### src/rtl/midi_preset_writer_if.sv
// Flash master bus used by the preset writer.
//   spi_adr_o  24  flash byte address
//   spi_dat_o  32  word to program
//   spi_we_o    1  write cycle
//   spi_stb_o   1  bus cycle request
//   spi_ack_i   1  cycle completed
//   spi_rty_i   1  flash busy, retry later
// master = preset writer side, slave = flash controller side.
interface midi_preset_writer_if;
  logic [23:0] spi_adr_o;
  logic [31:0] spi_dat_o;
  logic        spi_we_o;
  logic        spi_stb_o;
  logic        spi_ack_i;
  logic        spi_rty_i;

  modport master (
    output spi_adr_o, spi_dat_o, spi_we_o, spi_stb_o,
    input  spi_ack_i, spi_rty_i
  );

  modport slave (
    input  spi_adr_o, spi_dat_o, spi_we_o, spi_stb_o,
    output spi_ack_i, spi_rty_i
  );
endinterface

### src/rtl/midi_preset_writer.sv
// Preset write-back engine. Captures per-button MIDI presets into shadow
// registers, waits for a quiet period with no saves, then programs every dirty
// slot into flash at BASE_ADDR + (slot-1)*4, lowest slot first.
// Ports:
//   clk        system clock
//   rst        asynchronous active-low reset
//   save_stb   1-cycle pulse: capture save_word into save_slot
//   save_slot  slot 1..BUTTONS_CNT; 0 or out-of-range values are ignored
//   save_word  {status, data1, data2, bits_cnt}, status in [31:24]
//   flush_en   flash port is free for this block
//   spi        flash master bus (midi_preset_writer_if.master)
//   dirty      bit n-1 set = slot n holds data not yet in flash
//   busy       engine is not idle
//   err        sticky: a word ran out of retries; cleared by the next save
module midi_preset_writer #(
  parameter int          BUTTONS_CNT = 4,
  parameter logic [23:0] BASE_ADDR   = 24'h1ffd80,
  parameter int          QUIET_CNT   = 1_000_000,
  parameter int          RETRY_GAP   = 256,
  parameter int          MAX_RETRIES = 8
) (
  input  logic                    clk,
  input  logic                    rst,
  input  logic                    save_stb,
  input  logic [2:0]              save_slot,
  input  logic [31:0]             save_word,
  input  logic                    flush_en,
  midi_preset_writer_if.master    spi,
  output logic [BUTTONS_CNT-1:0]  dirty,
  output logic                    busy,
  output logic                    err
);

  // One timer serves both the quiet window and the retry gap.
  localparam int TIMER_MAX = (QUIET_CNT > RETRY_GAP) ? QUIET_CNT : RETRY_GAP;
  localparam int TW        = (TIMER_MAX > 1) ? $clog2(TIMER_MAX) : 1;
  localparam int RW        = (MAX_RETRIES > 1) ? $clog2(MAX_RETRIES + 1) : 1;

  localparam logic [TW-1:0] QUIET_LAST = TW'(QUIET_CNT - 1);
  localparam logic [TW-1:0] GAP_LAST   = TW'(RETRY_GAP - 1);
  localparam logic [RW-1:0] RTY_LAST   = RW'(MAX_RETRIES - 1);
  localparam logic [3:0]    MAX_SLOT   = 4'(BUTTONS_CNT);

  typedef enum logic [2:0] {
    S_IDLE,
    S_QUIET,
    S_SCAN,
    S_WRITE,
    S_GAP
  } state_t;

  state_t          state_q, state_d;
  logic [TW-1:0]   timer_q, timer_d;
  logic [RW-1:0]   retries_q, retries_d;
  logic [2:0]      cur_idx_q, cur_idx_d;
  logic [23:0]     adr_q, adr_d;
  logic [31:0]     dat_q, dat_d;
  logic            we_q, we_d;
  logic            stb_q, stb_d;
  logic            resaved_q, resaved_d;
  logic            err_q, err_d;
  logic            clear_dirty;

  logic [31:0]            shadow [BUTTONS_CNT];
  logic [BUTTONS_CNT-1:0] dirty_q;

  logic       save_valid;
  logic [2:0] save_idx;
  logic       save_hits_cur;
  logic       pick_found;
  logic [2:0] pick_idx;
  logic [31:0] pick_word;

  assign save_valid    = save_stb && (save_slot != 3'd0) && ({1'b0, save_slot} <= MAX_SLOT);
  assign save_idx      = save_slot - 3'd1;
  assign save_hits_cur = save_valid && (save_idx == cur_idx_q);

  // Lowest-numbered dirty slot wins: scan downward so the last hit is lowest.
  always_comb begin
    pick_found = 1'b0;
    pick_idx   = 3'd0;
    pick_word  = 32'd0;
    for (int i = BUTTONS_CNT - 1; i >= 0; i--) begin
      if (dirty_q[i]) begin
        pick_found = 1'b1;
        pick_idx   = 3'(i);
        pick_word  = shadow[i];
      end
    end
  end

  // NOTE: the shadow words are a handful of flip-flops, so they are cleared on
  // reset like any other state; a RAM-backed store would be left unreset.
  always_ff @(posedge clk or negedge rst) begin
    if (!rst) begin
      for (int i = 0; i < BUTTONS_CNT; i++) shadow[i] <= 32'd0;
      dirty_q <= '0;
    end else begin
      for (int i = 0; i < BUTTONS_CNT; i++) begin
        if (save_valid && (save_idx == 3'(i))) begin
          shadow[i]  <= save_word;
          dirty_q[i] <= 1'b1;
        end else if (clear_dirty && (cur_idx_q == 3'(i))) begin
          dirty_q[i] <= 1'b0;
        end
      end
    end
  end

  // NOTE: state is updated with non-blocking assignments so every register
  // samples the pre-edge values regardless of statement order.
  always_ff @(posedge clk or negedge rst) begin
    if (!rst) begin
      state_q   <= S_IDLE;
      timer_q   <= '0;
      retries_q <= '0;
      cur_idx_q <= 3'd0;
      adr_q     <= 24'd0;
      dat_q     <= 32'd0;
      we_q      <= 1'b0;
      stb_q     <= 1'b0;
      resaved_q <= 1'b0;
      err_q     <= 1'b0;
    end else begin
      state_q   <= state_d;
      timer_q   <= timer_d;
      retries_q <= retries_d;
      cur_idx_q <= cur_idx_d;
      adr_q     <= adr_d;
      dat_q     <= dat_d;
      we_q      <= we_d;
      stb_q     <= stb_d;
      resaved_q <= resaved_d;
      err_q     <= err_d;
    end
  end

  // NOTE: every signal written here gets its hold value first, so no path
  // through the case can leave one unassigned and infer a latch.
  always_comb begin
    state_d     = state_q;
    timer_d     = timer_q;
    retries_d   = retries_q;
    cur_idx_d   = cur_idx_q;
    adr_d       = adr_q;
    dat_d       = dat_q;
    we_d        = we_q;
    stb_d       = stb_q;
    resaved_d   = resaved_q;
    err_d       = err_q;
    clear_dirty = 1'b0;

    case (state_q)
      S_IDLE: begin
        timer_d = '0;
        // A failed slot stays dirty but waits for a fresh save before retrying.
        if ((dirty_q != '0) && !err_q) state_d = S_QUIET;
      end

      S_QUIET: begin
        if (save_valid) begin
          timer_d = '0;
        end else if (timer_q == QUIET_LAST) begin
          timer_d = '0;
          state_d = S_SCAN;
        end else begin
          timer_d = timer_q + 1'b1;
        end
      end

      S_SCAN: begin
        if (!pick_found) begin
          state_d = S_IDLE;
        end else if (flush_en) begin
          adr_d     = BASE_ADDR + {19'd0, pick_idx, 2'b00};
          dat_d     = pick_word;
          we_d      = 1'b1;
          stb_d     = 1'b1;
          cur_idx_d = pick_idx;
          // The retry budget carries across a gap only for the same slot.
          if (pick_idx != cur_idx_q) retries_d = '0;
          // A save landing on the picked slot this cycle is newer than dat_d.
          resaved_d = save_valid && (save_idx == pick_idx);
          state_d   = S_WRITE;
        end
      end

      S_WRITE: begin
        if (save_hits_cur) resaved_d = 1'b1;
        if (spi.spi_ack_i) begin
          stb_d       = 1'b0;
          we_d        = 1'b0;
          retries_d   = '0;
          clear_dirty = !(resaved_q || save_hits_cur);
          state_d     = S_SCAN;
        end else if (spi.spi_rty_i) begin
          stb_d = 1'b0;
          we_d  = 1'b0;
          if (retries_q == RTY_LAST) begin
            err_d     = 1'b1;
            retries_d = '0;
            state_d   = S_IDLE;
          end else begin
            retries_d = retries_q + 1'b1;
            timer_d   = '0;
            state_d   = S_GAP;
          end
        end
      end

      S_GAP: begin
        if (timer_q == GAP_LAST) begin
          timer_d = '0;
          state_d = S_SCAN;
        end else begin
          timer_d = timer_q + 1'b1;
        end
      end

      default: state_d = S_IDLE;
    endcase

    // Any accepted save re-arms the engine after a give-up.
    if (save_valid) err_d = 1'b0;
  end

  assign spi.spi_adr_o = adr_q;
  assign spi.spi_dat_o = dat_q;
  assign spi.spi_we_o  = we_q;
  assign spi.spi_stb_o = stb_q;
  assign dirty         = dirty_q;
  assign busy          = (state_q != S_IDLE);
  assign err           = err_q;

endmodule

### src/flat_wrapper.sv
// flat-port wrapper written by rule: the top's interface ports become plain ports
module midi_preset_writer_flat 
#(
  parameter int          BUTTONS_CNT = 4,
  parameter logic [23:0] BASE_ADDR   = 24'h1ffd80,
  parameter int          QUIET_CNT   = 1_000_000,
  parameter int          RETRY_GAP   = 256,
  parameter int          MAX_RETRIES = 8
)
  (clk, rst, save_stb, save_slot, save_word, flush_en, dirty, busy, err, spi_spi_adr_o, spi_spi_dat_o, spi_spi_we_o, spi_spi_stb_o, spi_spi_ack_i, spi_spi_rty_i);
  midi_preset_writer_if spi_i ();
  input  logic clk;
  input  logic rst;
  input  logic save_stb;
  input  logic [2:0] save_slot;
  input  logic [31:0] save_word;
  input  logic flush_en;
  output logic [BUTTONS_CNT-1:0] dirty;
  output logic busy;
  output logic err;
  output wire logic [$bits(spi_i.spi_adr_o)-1:0] spi_spi_adr_o;
  output wire logic [$bits(spi_i.spi_dat_o)-1:0] spi_spi_dat_o;
  output wire logic [$bits(spi_i.spi_we_o)-1:0] spi_spi_we_o;
  output wire logic [$bits(spi_i.spi_stb_o)-1:0] spi_spi_stb_o;
  input wire logic [$bits(spi_i.spi_ack_i)-1:0] spi_spi_ack_i;
  input wire logic [$bits(spi_i.spi_rty_i)-1:0] spi_spi_rty_i;
  assign spi_spi_adr_o = spi_i.spi_adr_o;
  assign spi_spi_dat_o = spi_i.spi_dat_o;
  assign spi_spi_we_o = spi_i.spi_we_o;
  assign spi_spi_stb_o = spi_i.spi_stb_o;
  assign spi_i.spi_ack_i = spi_spi_ack_i;
  assign spi_i.spi_rty_i = spi_spi_rty_i;
  midi_preset_writer #(.BUTTONS_CNT(BUTTONS_CNT), .BASE_ADDR(BASE_ADDR), .QUIET_CNT(QUIET_CNT), .RETRY_GAP(RETRY_GAP), .MAX_RETRIES(MAX_RETRIES)) u_core (.clk(clk), .rst(rst), .save_stb(save_stb), .save_slot(save_slot), .save_word(save_word), .flush_en(flush_en), .spi(spi_i), .dirty(dirty), .busy(busy), .err(err));
endmodule
### config.mk
export PLATFORM = ihp-sg13g2
export DESIGN_NAME = midi_preset_writer_flat
export DESIGN_NICKNAME = d
export VERILOG_FILES = /design/src/rtl/midi_preset_writer_if.sv /design/src/rtl/midi_preset_writer.sv /design/src/flat_wrapper.sv
export SDC_FILE = /design/constraint.sdc
export NUM_CORES = 1
export LEC_CHECK = 0
export ABC_AREA = 0
export BUFFER_PORTS_ARGS = -buffer_cell sg13g2_buf_4
export CAP_MARGIN = 20
export CORE_UTILIZATION = 53
export CTS_BUF_LIST = sg13g2_buf_4 sg13g2_buf_8 sg13g2_buf_16
export CTS_CLUSTER_SIZE = 6
export DETAILED_ROUTE_END_ITERATION = 6
export PLACE_DENSITY = 0.86
export RECOVER_POWER = 25
export SLEW_MARGIN = 20
export SYNTH_ARGS = -nofsm -noshare
export SYNTH_HDL_FRONTEND = slang
export SYNTH_SLANG_ARGS = --single-unit
export TNS_END_PERCENT = 20
### constraint.sdc
create_clock -name clk -period 1.2 [get_ports clk]
set_input_delay 0.24 -clock clk [delete_from_list [all_inputs] [get_ports clk]]
set_output_delay 0.24 -clock clk [all_outputs]
set_load 0.005 [all_outputs]
# Word level (Yosys, flattened, before mapping)
# Index checks and enable logic that the tools add are counted.
# totals
register_bits	221
output_inout_bits	64
in_bits	41
word_cells	150
# classes
mux	60
n_reduce_logical	38
eq_ne	30
n_lt_le_gt_ge	1
addsub	4
# ops
operator	count
$mux W32	4
$mux W20	6
$pmux W20 S4	1
$mux W3	12
$mux W1	26
$mux W4	6
$add A21 B5 Y22 const A	1
$add A20 B1 Y20 const B	1
$eq A20 B20 Y1 const B	1
$eq A20 B8 Y1 const B	1
$eq A3 B2 Y1 const B	6
$reduce_and A4 Y1	4
$reduce_bool A2 Y1	8
$pmux W3 S5	1
$ne A2 B1 Y1 const B	7
$logic_and A1 B1 Y1	13
$ne A2 B2 Y1 const B	5
$eq A3 B1 Y1 const B	3
$logic_not A3 Y1	3
$pmux W4 S2	1
$reduce_bool A4 Y1	2
$eq A3 B3 Y1	2
$ne A3 B3 Y1 const B	2
$reduce_and A6 Y1	1
13 further kinds	16

# Depth between registers and ports, before layout
# Gate-level depths: netlist of run 1.
# depth
word_depth	11
ltp_mapped	8

# Worst setup path before layout of run 1
# No wires, ideal clock.
# synth_path
kind	register to register
startpoint	register u_core.timer_q[8]
endpoint	register u_core.timer_q[16]
setup_ns	0.122
required_ns	1.078
arrival_time_ns	1.080
setup_slack_ns	-0.002
path_stages_with_launch	8
cell_sequence	dfrbpq_1 buf_8 nand4_1 nor4_2 and4_1 buf_8 nand3_1 a21oi_2
# synth_between
elab_chain_len	4
elab_cells_between_ends	7
classes_between	1 x add/sub; 2 x eq/ne; 4 x mux
# synth_rtl
item	line_no	text
start: declaration	midi_preset_writer.sv:53	logic [TW-1:0] timer_q, timer_d;
start signal: assignment	midi_preset_writer.sv:126	timer_q <= timer_d;
$add A20 B1 Y20 / $eq A20 B20 Y1 (equally long branches)	midi_preset_writer.sv:167, midi_preset_writer.sv:216, midi_preset_writer.sv:163	
$mux W20	midi_preset_writer.sv:163	end else if (timer_q == QUIET_LAST) begin
$mux W20	midi_preset_writer.sv:161	if (save_valid) begin
$pmux W20 S4 (*)	midi_preset_writer.sv:153	case (state_q)
# Every way passes the cells marked *; elsewhere a longest branch is shown, timed or not.
# A chain may end at the register's enable or synchronous reset.

# Worst setup path in the final report of run 1
# layout_path
startpoint	register u_core.dirty_q[1], in the netlist u_core.dirty[1]
endpoint	register u_core.dat_q[11], in the netlist u_core.spi.spi_dat_o[11]
# layout_between
elab_chain_len	3
elab_cells_between_ends	5
classes_between	4 x mux; 1 x reduce/logical
# layout_rtl
item	line_no	text
start: declaration	midi_preset_writer.sv:65	logic [BUTTONS_CNT-1:0] dirty_q;
start signal: assignment	midi_preset_writer.sv:97	dirty_q <= '0;
start signal: indexed assignment	midi_preset_writer.sv:102	dirty_q[i] <= 1'b1;
start signal: indexed assignment	midi_preset_writer.sv:104	dirty_q[i] <= 1'b0;
$mux W1 (2 in series)	midi_preset_writer.sv:84	if (dirty_q[i]) begin
$reduce_and A3 Y1 (no source line)	--	
end signal: assignment	midi_preset_writer.sv:130	dat_q <= dat_d;
end: declaration	midi_preset_writer.sv:57	logic [31:0] dat_q, dat_d;
# Several ways; a longest one is shown, not always the timed one.

==> flow_summary.yaml, run 1 <==
route:
  drt_iter0_markers: 445
  drtPass1Iterations: 4
  drtAntennaViolNets: 0
  drc: 0
  post_drt_wl_per_cell_um: 32.86
  drt-total-wl_um: 34800
  num_vias: 7329
  avgViaCountPerCell: 6.921
floorplan:
  tap_cells: 0
  die_w_um: 213.4
  die_h_um: 213.4
  initial_utilization_pct: 54.46
  ios: 105
  die_area_sq_um: 45530
  num_rows: 46
  core_sq_um: 30960
critical_path:
  r2r_end: "u_core.spi.spi_dat_o[11]"
  crit_chain: "buf_1, nand2_1, buf_2, buf_1, o21ai_1, nor3_2, a21o_1"
  cp.buffers_inverters: 3
  critPathSlowestCell: "dfrbpq_2"
  critical_path.top_delay_family: "buffers and inverters"
  crit_top_cell: "buf_1"
  critPathMaxStageDelay_ns: 0.20
  endpoint_kind: "flip-flop"
  rrSetupSlack_ns: -0.006
  reg2regPathDepth: 7
  start_kind: "flip-flop"
  cp.required_ns: 1.46
  worst-path-max-fanout: 6
  arrival_ns: 1.46
  worstReg2RegStart: "u_core.dirty[1]"
  setup.worst_path.class: "reg -> reg"
clocking:
  insertion_delay_ns: 0.38
  cts_buffers: 49
  clk_pin_slew_ns: 0.03
  ctsHoldBuffers: 0
  cts_sinks: 197
  htreeDepth: 5
  cts_root_buf: "buf_8"
  clk_path_buf_depth: 3
  cts_tree: "done"
yosys:
  netlist_area_sq_um: 16860
  synthDominantAreaCellType: "dfrbpq_1"
  synth_top_area_share_pct: 57.23
  synth_compound_area_share_pct: 12.08
  synthXorXnorAreaFrac_pct: 0.3443
  netlist_instances: 819
  yosysUniqueCellTypes: 32
  syn_avg_cell_area_sq_um: 20.59
  yosysSeqAreaShare_pct: 57.23
  synthMuxAreaShare_pct: 13.99
  synthFlopType: "dfrbpq_1"
  yosys_warnings: 1
  ys_seq_elements: 197
  synthTopCellsByArea: "dfrbpq_1 57%, mux2_1 14%, a21o_1 3.5%, a221oi_1 3.4%, o21ai_1 3.4%"
  synthSimpleGateAreaFrac_pct: 10.87
  synth_comb_area_leader: "multiplexers"
timing:
  post-route-min-period_ns: 1.206
  tns_ns: -0.01527
  setup_slack_ns: -0.006027
  skew_ns: 0.01376
  final_hold_viol_count: 0
  drv_fanout: 1
  rsz0062_at_grt: "true"
  tightest_slew_ns: 0.2543
  fmax_mhz: 829.2
  relSlewSlack_pct: 89.86
  min_period_over_period_pct: 100.5
  setup_viol: 7
  finalMaxSlewViolations: 0
global_routing:
  grt_remaining_overflow: 0
  grt_max_degree: 17
  grt_pass1_wl_um: 52520
  grt_util_all_layers_pct: 9.915
  grt.metal2_usage_pct: 24.69
  antenna_found_initial: 0
  metal3_usage_pct: 15.63
  grt_pass1_vias: 7528
  grt.busiest_layer: "Metal2"
  use_metal4_pct: 0.2617
power:
  combPwrFrac_pct: 19.7
  clockPowerShare_pct: 27.2
  p_sw_share_pct: 21.47
  vdd.ir_drop.worst_mv: 10.78
  power_frac_seq_pct: 53.1
  p_switching_mw: 4.728
  p_int_mw: 17.29
  powerDensity_nw_per_um2: 1051
  power.leakage_nw: 828.0
  power.total_mw: 22.02
min_path:
  min_path_cells: 2
  holdPathEnd: "u_core.shadow[52]"
  hold_start: "save_word[20]"
  hold_class: "in -> reg"
cells_and_area:
  fin_area_sq_um: 20940
  fin_nets: 1097
  nFillCells: 1254
  syn_to_final_growth_pct: 24.20
  n_antenna_cell: 0
  stdcell_count: 1059
  layout.area.seq_sq_um: 9669
  multi_input_area_sq_um: 6394
  drive_gt1_share_pct: 22.85
outcome:
  status: "complete, but fails checks"
  violations: "fanout limit, setup timing"
placement:
  place_area_sq_um: 19250
  place_congestion: 0.5070
  place_ws_ns: -0.05845
  place_inst: 1001
  io_buffers: 95
  dp_hpwl_um: 24360
run:
  maxCapViolCount: 0
==> final cells by class <==
cell class	instances	share of cell area (%)
sequential	197	46.17
inverter	22	0.5804
tie	9	0.3119
clock buffer	49	7.182
multi-input combinational	511	30.53
timing repair buffer	266	15.10
clock inverter	5	0.1299
==> worst max path at each step <==
stage / start / to / cells past startpoint / slack, ns
2_1_floorplan: u_core.timer_q[8] / u_core.timer_q[16] / 7 / -0.002
4_1_cts: u_core.dirty[0] / dirty[0] / 3 / -0.006
3_3_place_gp: spi_spi_ack_i / u_core.timer_q[8] / 6 / 0.0002
3_5_place_dp: u_core.dirty[2] / u_core.spi.spi_dat_o[5] / 6 / -0.06
6_report: u_core.dirty[1] / u_core.spi.spi_dat_o[11] / 7 / -0.006
5_1_grt: u_core.timer_q[10] / u_core.timer_q[8] / 5 / -0.09
==> layer usage <==
| layer | routed length, um | vias to the layer above | part of all wire (%) |
|---|---|---|---|
| Metal5 | 38 | - | 0.11 |
| Metal3 | 14840 | 268 | 43 |
| Metal4 | 1519 | 5 | 4.4 |
| Metal1 | - | 3561 | - |
| Metal2 | 18400 | 3495 | 53 |
==> through the flow <==
| stage | utilization (%) | hold slack (ns) |
|---|---|---|
| floorplan | - | 0.2457 |
| detailed placement | 62.18 | 0.2571 |
| CTS | 67.18 | 0.04199 |
| global placement | 62.18 | 0.2576 |
| finish | 67.64 | 0.06527 |
| global route | 67.64 | 0.02395 |
==> logic make-up after synthesis <==
group / count (synthesis)
buf+inv: 110
simple gates: 198
flops: 197
compound gates: 179
other cells: 1
mux: 130
xor+xnor: 4
==> cells in the mapped netlist (7+ instances only) <==
master and n:
o21ai_1 64, a21oi_1 18, and2_1 14, nand3_1 14, buf_2 18, nand2_1 30
a221oi_1 40, a22oi_1 8, nand4_1 13, nor2b_1 7, nor2_1 17, nor3_1 40
nand2b_1 39, inv_1 22, mux2_1 130, buf_1 60, a21o_1 47, dfrbpq_1 197
==> power groups by stage <==
stage	logic (mW)	clock network (mW)	registers (mW)
5_1_grt	4.69	6.28	11.8
4_1_cts	4.19	5.99	11.7
6_report	4.33	6.00	11.7
3_3_place_gp	3.96	0	11.7
3_5_place_dp	4.09	0	11.7
2_1_floorplan	2.35	0	11.4
==> flip-flops by register name (all words and copies together) (netlist names) <==
| name | cells |
|---|---|
| u_core.retries_q | 4 |
| u_core.state_q | 3 |
| u_core.shadow | 128 |
| u_core.dirty | 4 |
| u_core.spi.spi_adr_o | 2 |
| u_core.spi.spi_we_o | 1 |
| u_core.resaved_q | 1 |
| u_core.cur_idx_q | 1 |
| u_core.err | 1 |
| u_core.spi.spi_dat_o | 32 |
| u_core.timer_q | 20 |
==> cells in the final DEF (no fill, tap or decap), types with 16 or more instances in the layout <==
cell / instances
buf_8: 55
nand2b_1: 39
a21oi_1: 18
nand2_1: 29
dfrbpq_1: 187
nor3_1: 27
buf_4: 108
buf_16: 17
buf_2: 28
inv_1: 26
a221oi_1: 40
a21o_1: 44
mux2_1: 130
buf_1: 107
nor2_1: 16
o21ai_1: 64
==> repair_timing <==
item                                    in CTS  in global routing
gates resized for setup                      8                 50
endpoints found under the setup margin      22                 75
endpoints found under the hold margin        0                  0
pin swaps                                    1                 15
setup buffers                                0                  4
gates cloned                                 0                  0
Power figures use the tool's default switching activity.
==> run 2, diff against run 1 <==
CELL_PAD_IN_SITES_DETAIL_PLACEMENT = 1   (was unset)
CELL_PAD_IN_SITES_GLOBAL_PLACEMENT = 1   (was unset)
CORE_UTILIZATION = 30   (was 53)
GPL_TIMING_DRIVEN = 0   (was unset)
PLACE_DENSITY = 0.64   (was 0.86)
==> run 2 against run 1 <==
Against the previous run: the flow still finishes with violations (fanout limit, setup timing); total power is 5.6% higher; die area grew 63%; sequential cell count unchanged; core utilization down 28 points; first-iteration DRC count is 23% lower; final area is 5.4% higher; combinational power grew 29%; sequential power is essentially flat; routed wire length is 20% higher; register-to-register slack worse by 0.13 ns.
==> flow_summary.yaml, run 2 (synthesis results as in run 1) <==
global_routing:
  grt_pass1_vias: 8101
  grt_util_all_layers_pct: 7.363
  grt.metal2_usage_pct: 18.50
  grt_max_degree: 17
  antenna_found_initial: 0
  grt.busiest_layer: "Metal2"
  grt_pass1_wl_um: 62100
  use_metal4_pct: 0.01740
  metal3_usage_pct: 11.59
  grt_remaining_overflow: 0
route:
  wl_metal2_um: 23300
  wl_metal4_um: 577
  drt_iter0_markers: 342
  num_vias: 7462
  drtPass1Iterations: 4
  drtAntennaViolNets: 0
  dr_wl_metal3_um: 17930
  drt-total-wl_um: 41840
  post_drt_wl_per_cell_um: 37.53
  avgViaCountPerCell: 6.692
  drc: 0
timing:
  tightest_slew_ns: 0.3039
  relSlewSlack_pct: 87.88
  skew_ns: 0.02151
  setup_slack_ns: -0.1330
  final_hold_viol_count: 0
  rsz0062_at_grt: "true"
  fmax_mhz: 750.2
  drv_fanout: 1
  whs_ns: 0.06161
  min_period_over_period_pct: 111.1
  post-route-min-period_ns: 1.333
  finalMaxSlewViolations: 0
  setup_viol: 39
power:
  p_sw_share_pct: 22.22
  combPwrFrac_pct: 24.0
  powerDensity_nw_per_um2: 1054
  p_switching_mw: 5.169
  vdd.ir_drop.worst_mv: 8.144
  power_frac_seq_pct: 49.8
  clockPowerShare_pct: 26.2
  power.leakage_nw: 2173
  power.total_mw: 23.26
  p_int_mw: 18.09
critical_path:
  endpoint_kind: "flip-flop"
  arrival_ns: 1.57
  start_kind: "flip-flop"
  worst-path-max-fanout: 8
  cp.required_ns: 1.44
  reg2regPathDepth: 9
  setup.worst_path.class: "reg -> reg"
outcome:
  violations: "fanout limit, setup timing"
  status: "complete, but fails checks"
cells_and_area:
  layout_commonest_cell: "dfrbpq_1"
  largest_reg_flops: 128
  fin_area_sq_um: 22070
  largest-register: "u_core.shadow"
  n_antenna_cell: 0
  syn_to_final_growth_pct: 30.86
  drive_gt1_share_pct: 27.26
  fin_nets: 1153
  most-common-layout-cells: "189 x dfrbpq_1, 132 x buf_1, 130 x mux2_1"
placement:
  place_area_sq_um: 18870
  dp_hpwl_um: 29860
  io_buffers: 92
  place_congestion: 0.4855
floorplan:
  die_area_sq_um: 74030
  core_sq_um: 55460
  die_w_um: 272.1
  tap_cells: 0
  die_h_um: 272.1
  ios: 105
  num_rows: 62
  initial_utilization_pct: 30.41
min_path:
  min_path_cells: 2
  hold_class: "in -> reg"
clocking:
  cts_buffers: 49
  cts_root_buf: "buf_8"
  cts_tree: "done"
  clk_path_buf_depth: 3
  insertion_delay_ns: 0.38
  cts_sinks: 197
  ctsHoldBuffers: 0
  htreeDepth: 5
  clk_pin_slew_ns: 0.03
run:
  maxCapViolCount: 0
[run 2: per-layer routing]
metal	part of all wire (%)	vias to the layer above
Metal5	0.086	-
Metal1	-	3678
Metal4	1.4	2
Metal2	56	3679
Metal3	43	103
[run 2: power by group through the flow]
stage,clock [mW],sequential [mW],combinational (mW)
floorplan,0,11.4,2.35
CTS,6.14,11.6,5.29
finish,6.09,11.6,5.58
detailed placement,0,11.6,4.46
global route,6.41,11.7,6.09
global placement,0,11.6,4.11
[run 2: critical path, cell delays in order (launching register included)]
cell and delay, ns:
dfrbpq_1 0.19, buf_8 0.07, nand4_1 0.17, nor4_2 0.20, buf_1 0.11, and4_1 0.16, buf_8 0.09, buf_16 0.07
nand3_1 0.07, a21oi_1 0.07
[run 2: metrics by stage]
| step | worst slack [ns] | TNS [ns] | std cells | util [%] |
|---|---|---|---|---|
| 3_3_place_gp | -0.6325 | -147.80 | 919 | 32.92 |
| 5_1_grt | -0.2310 | -5.859 | 1115 | 39.79 |
| 6_report | -0.1330 | -1.845 | 1115 | 39.79 |
| 2_1_floorplan | -0.001967 | -0.001967 | 827 | - |
| 4_1_cts | -0.1001 | -1.145 | 1087 | 38.96 |
| 3_5_place_dp | -0.6845 | -76.84 | 1003 | 34.02 |
[run 2: area by class of cell]
cell class,count,area [sq um]
plain buffers,83,1016
clock buffers,49,1504
clock inverters,5,27.22
fillers,3638,33390
inverters,22,127.0
multi-input cells,511,6601
flip-flops and latches,197,9665
tie cells,9,65.32
repair buffers,239,3061
[run 2: path summary, 6_finish.rpt]
| kind | startpoint | end | slack [ns] |
|---|---|---|---|
| setup / recovery | u_core.timer_q[8] | u_core.timer_q[17] | -0.13 |
| hold / removal | save_word[18] | u_core.shadow[82] | 0.06 |
| setup reg to reg | u_core.timer_q[8] | u_core.timer_q[17] | -0.13 |
| hold reg to reg | u_core.retries_q[3] | u_core.retries_q[3] | 0.28 |
| max in group asynchronous | rst | u_core.shadow[124] | 0.06 |
| min in group asynchronous | rst | u_core.shadow[82] | 0.47 |
[run 2: repair_timing]
action | CTS | global route
endpoints found under the setup margin | 139 | 70
pin swaps | 31 | 28
gates resized for setup | 175 | 38
setup buffers | 32 | 39
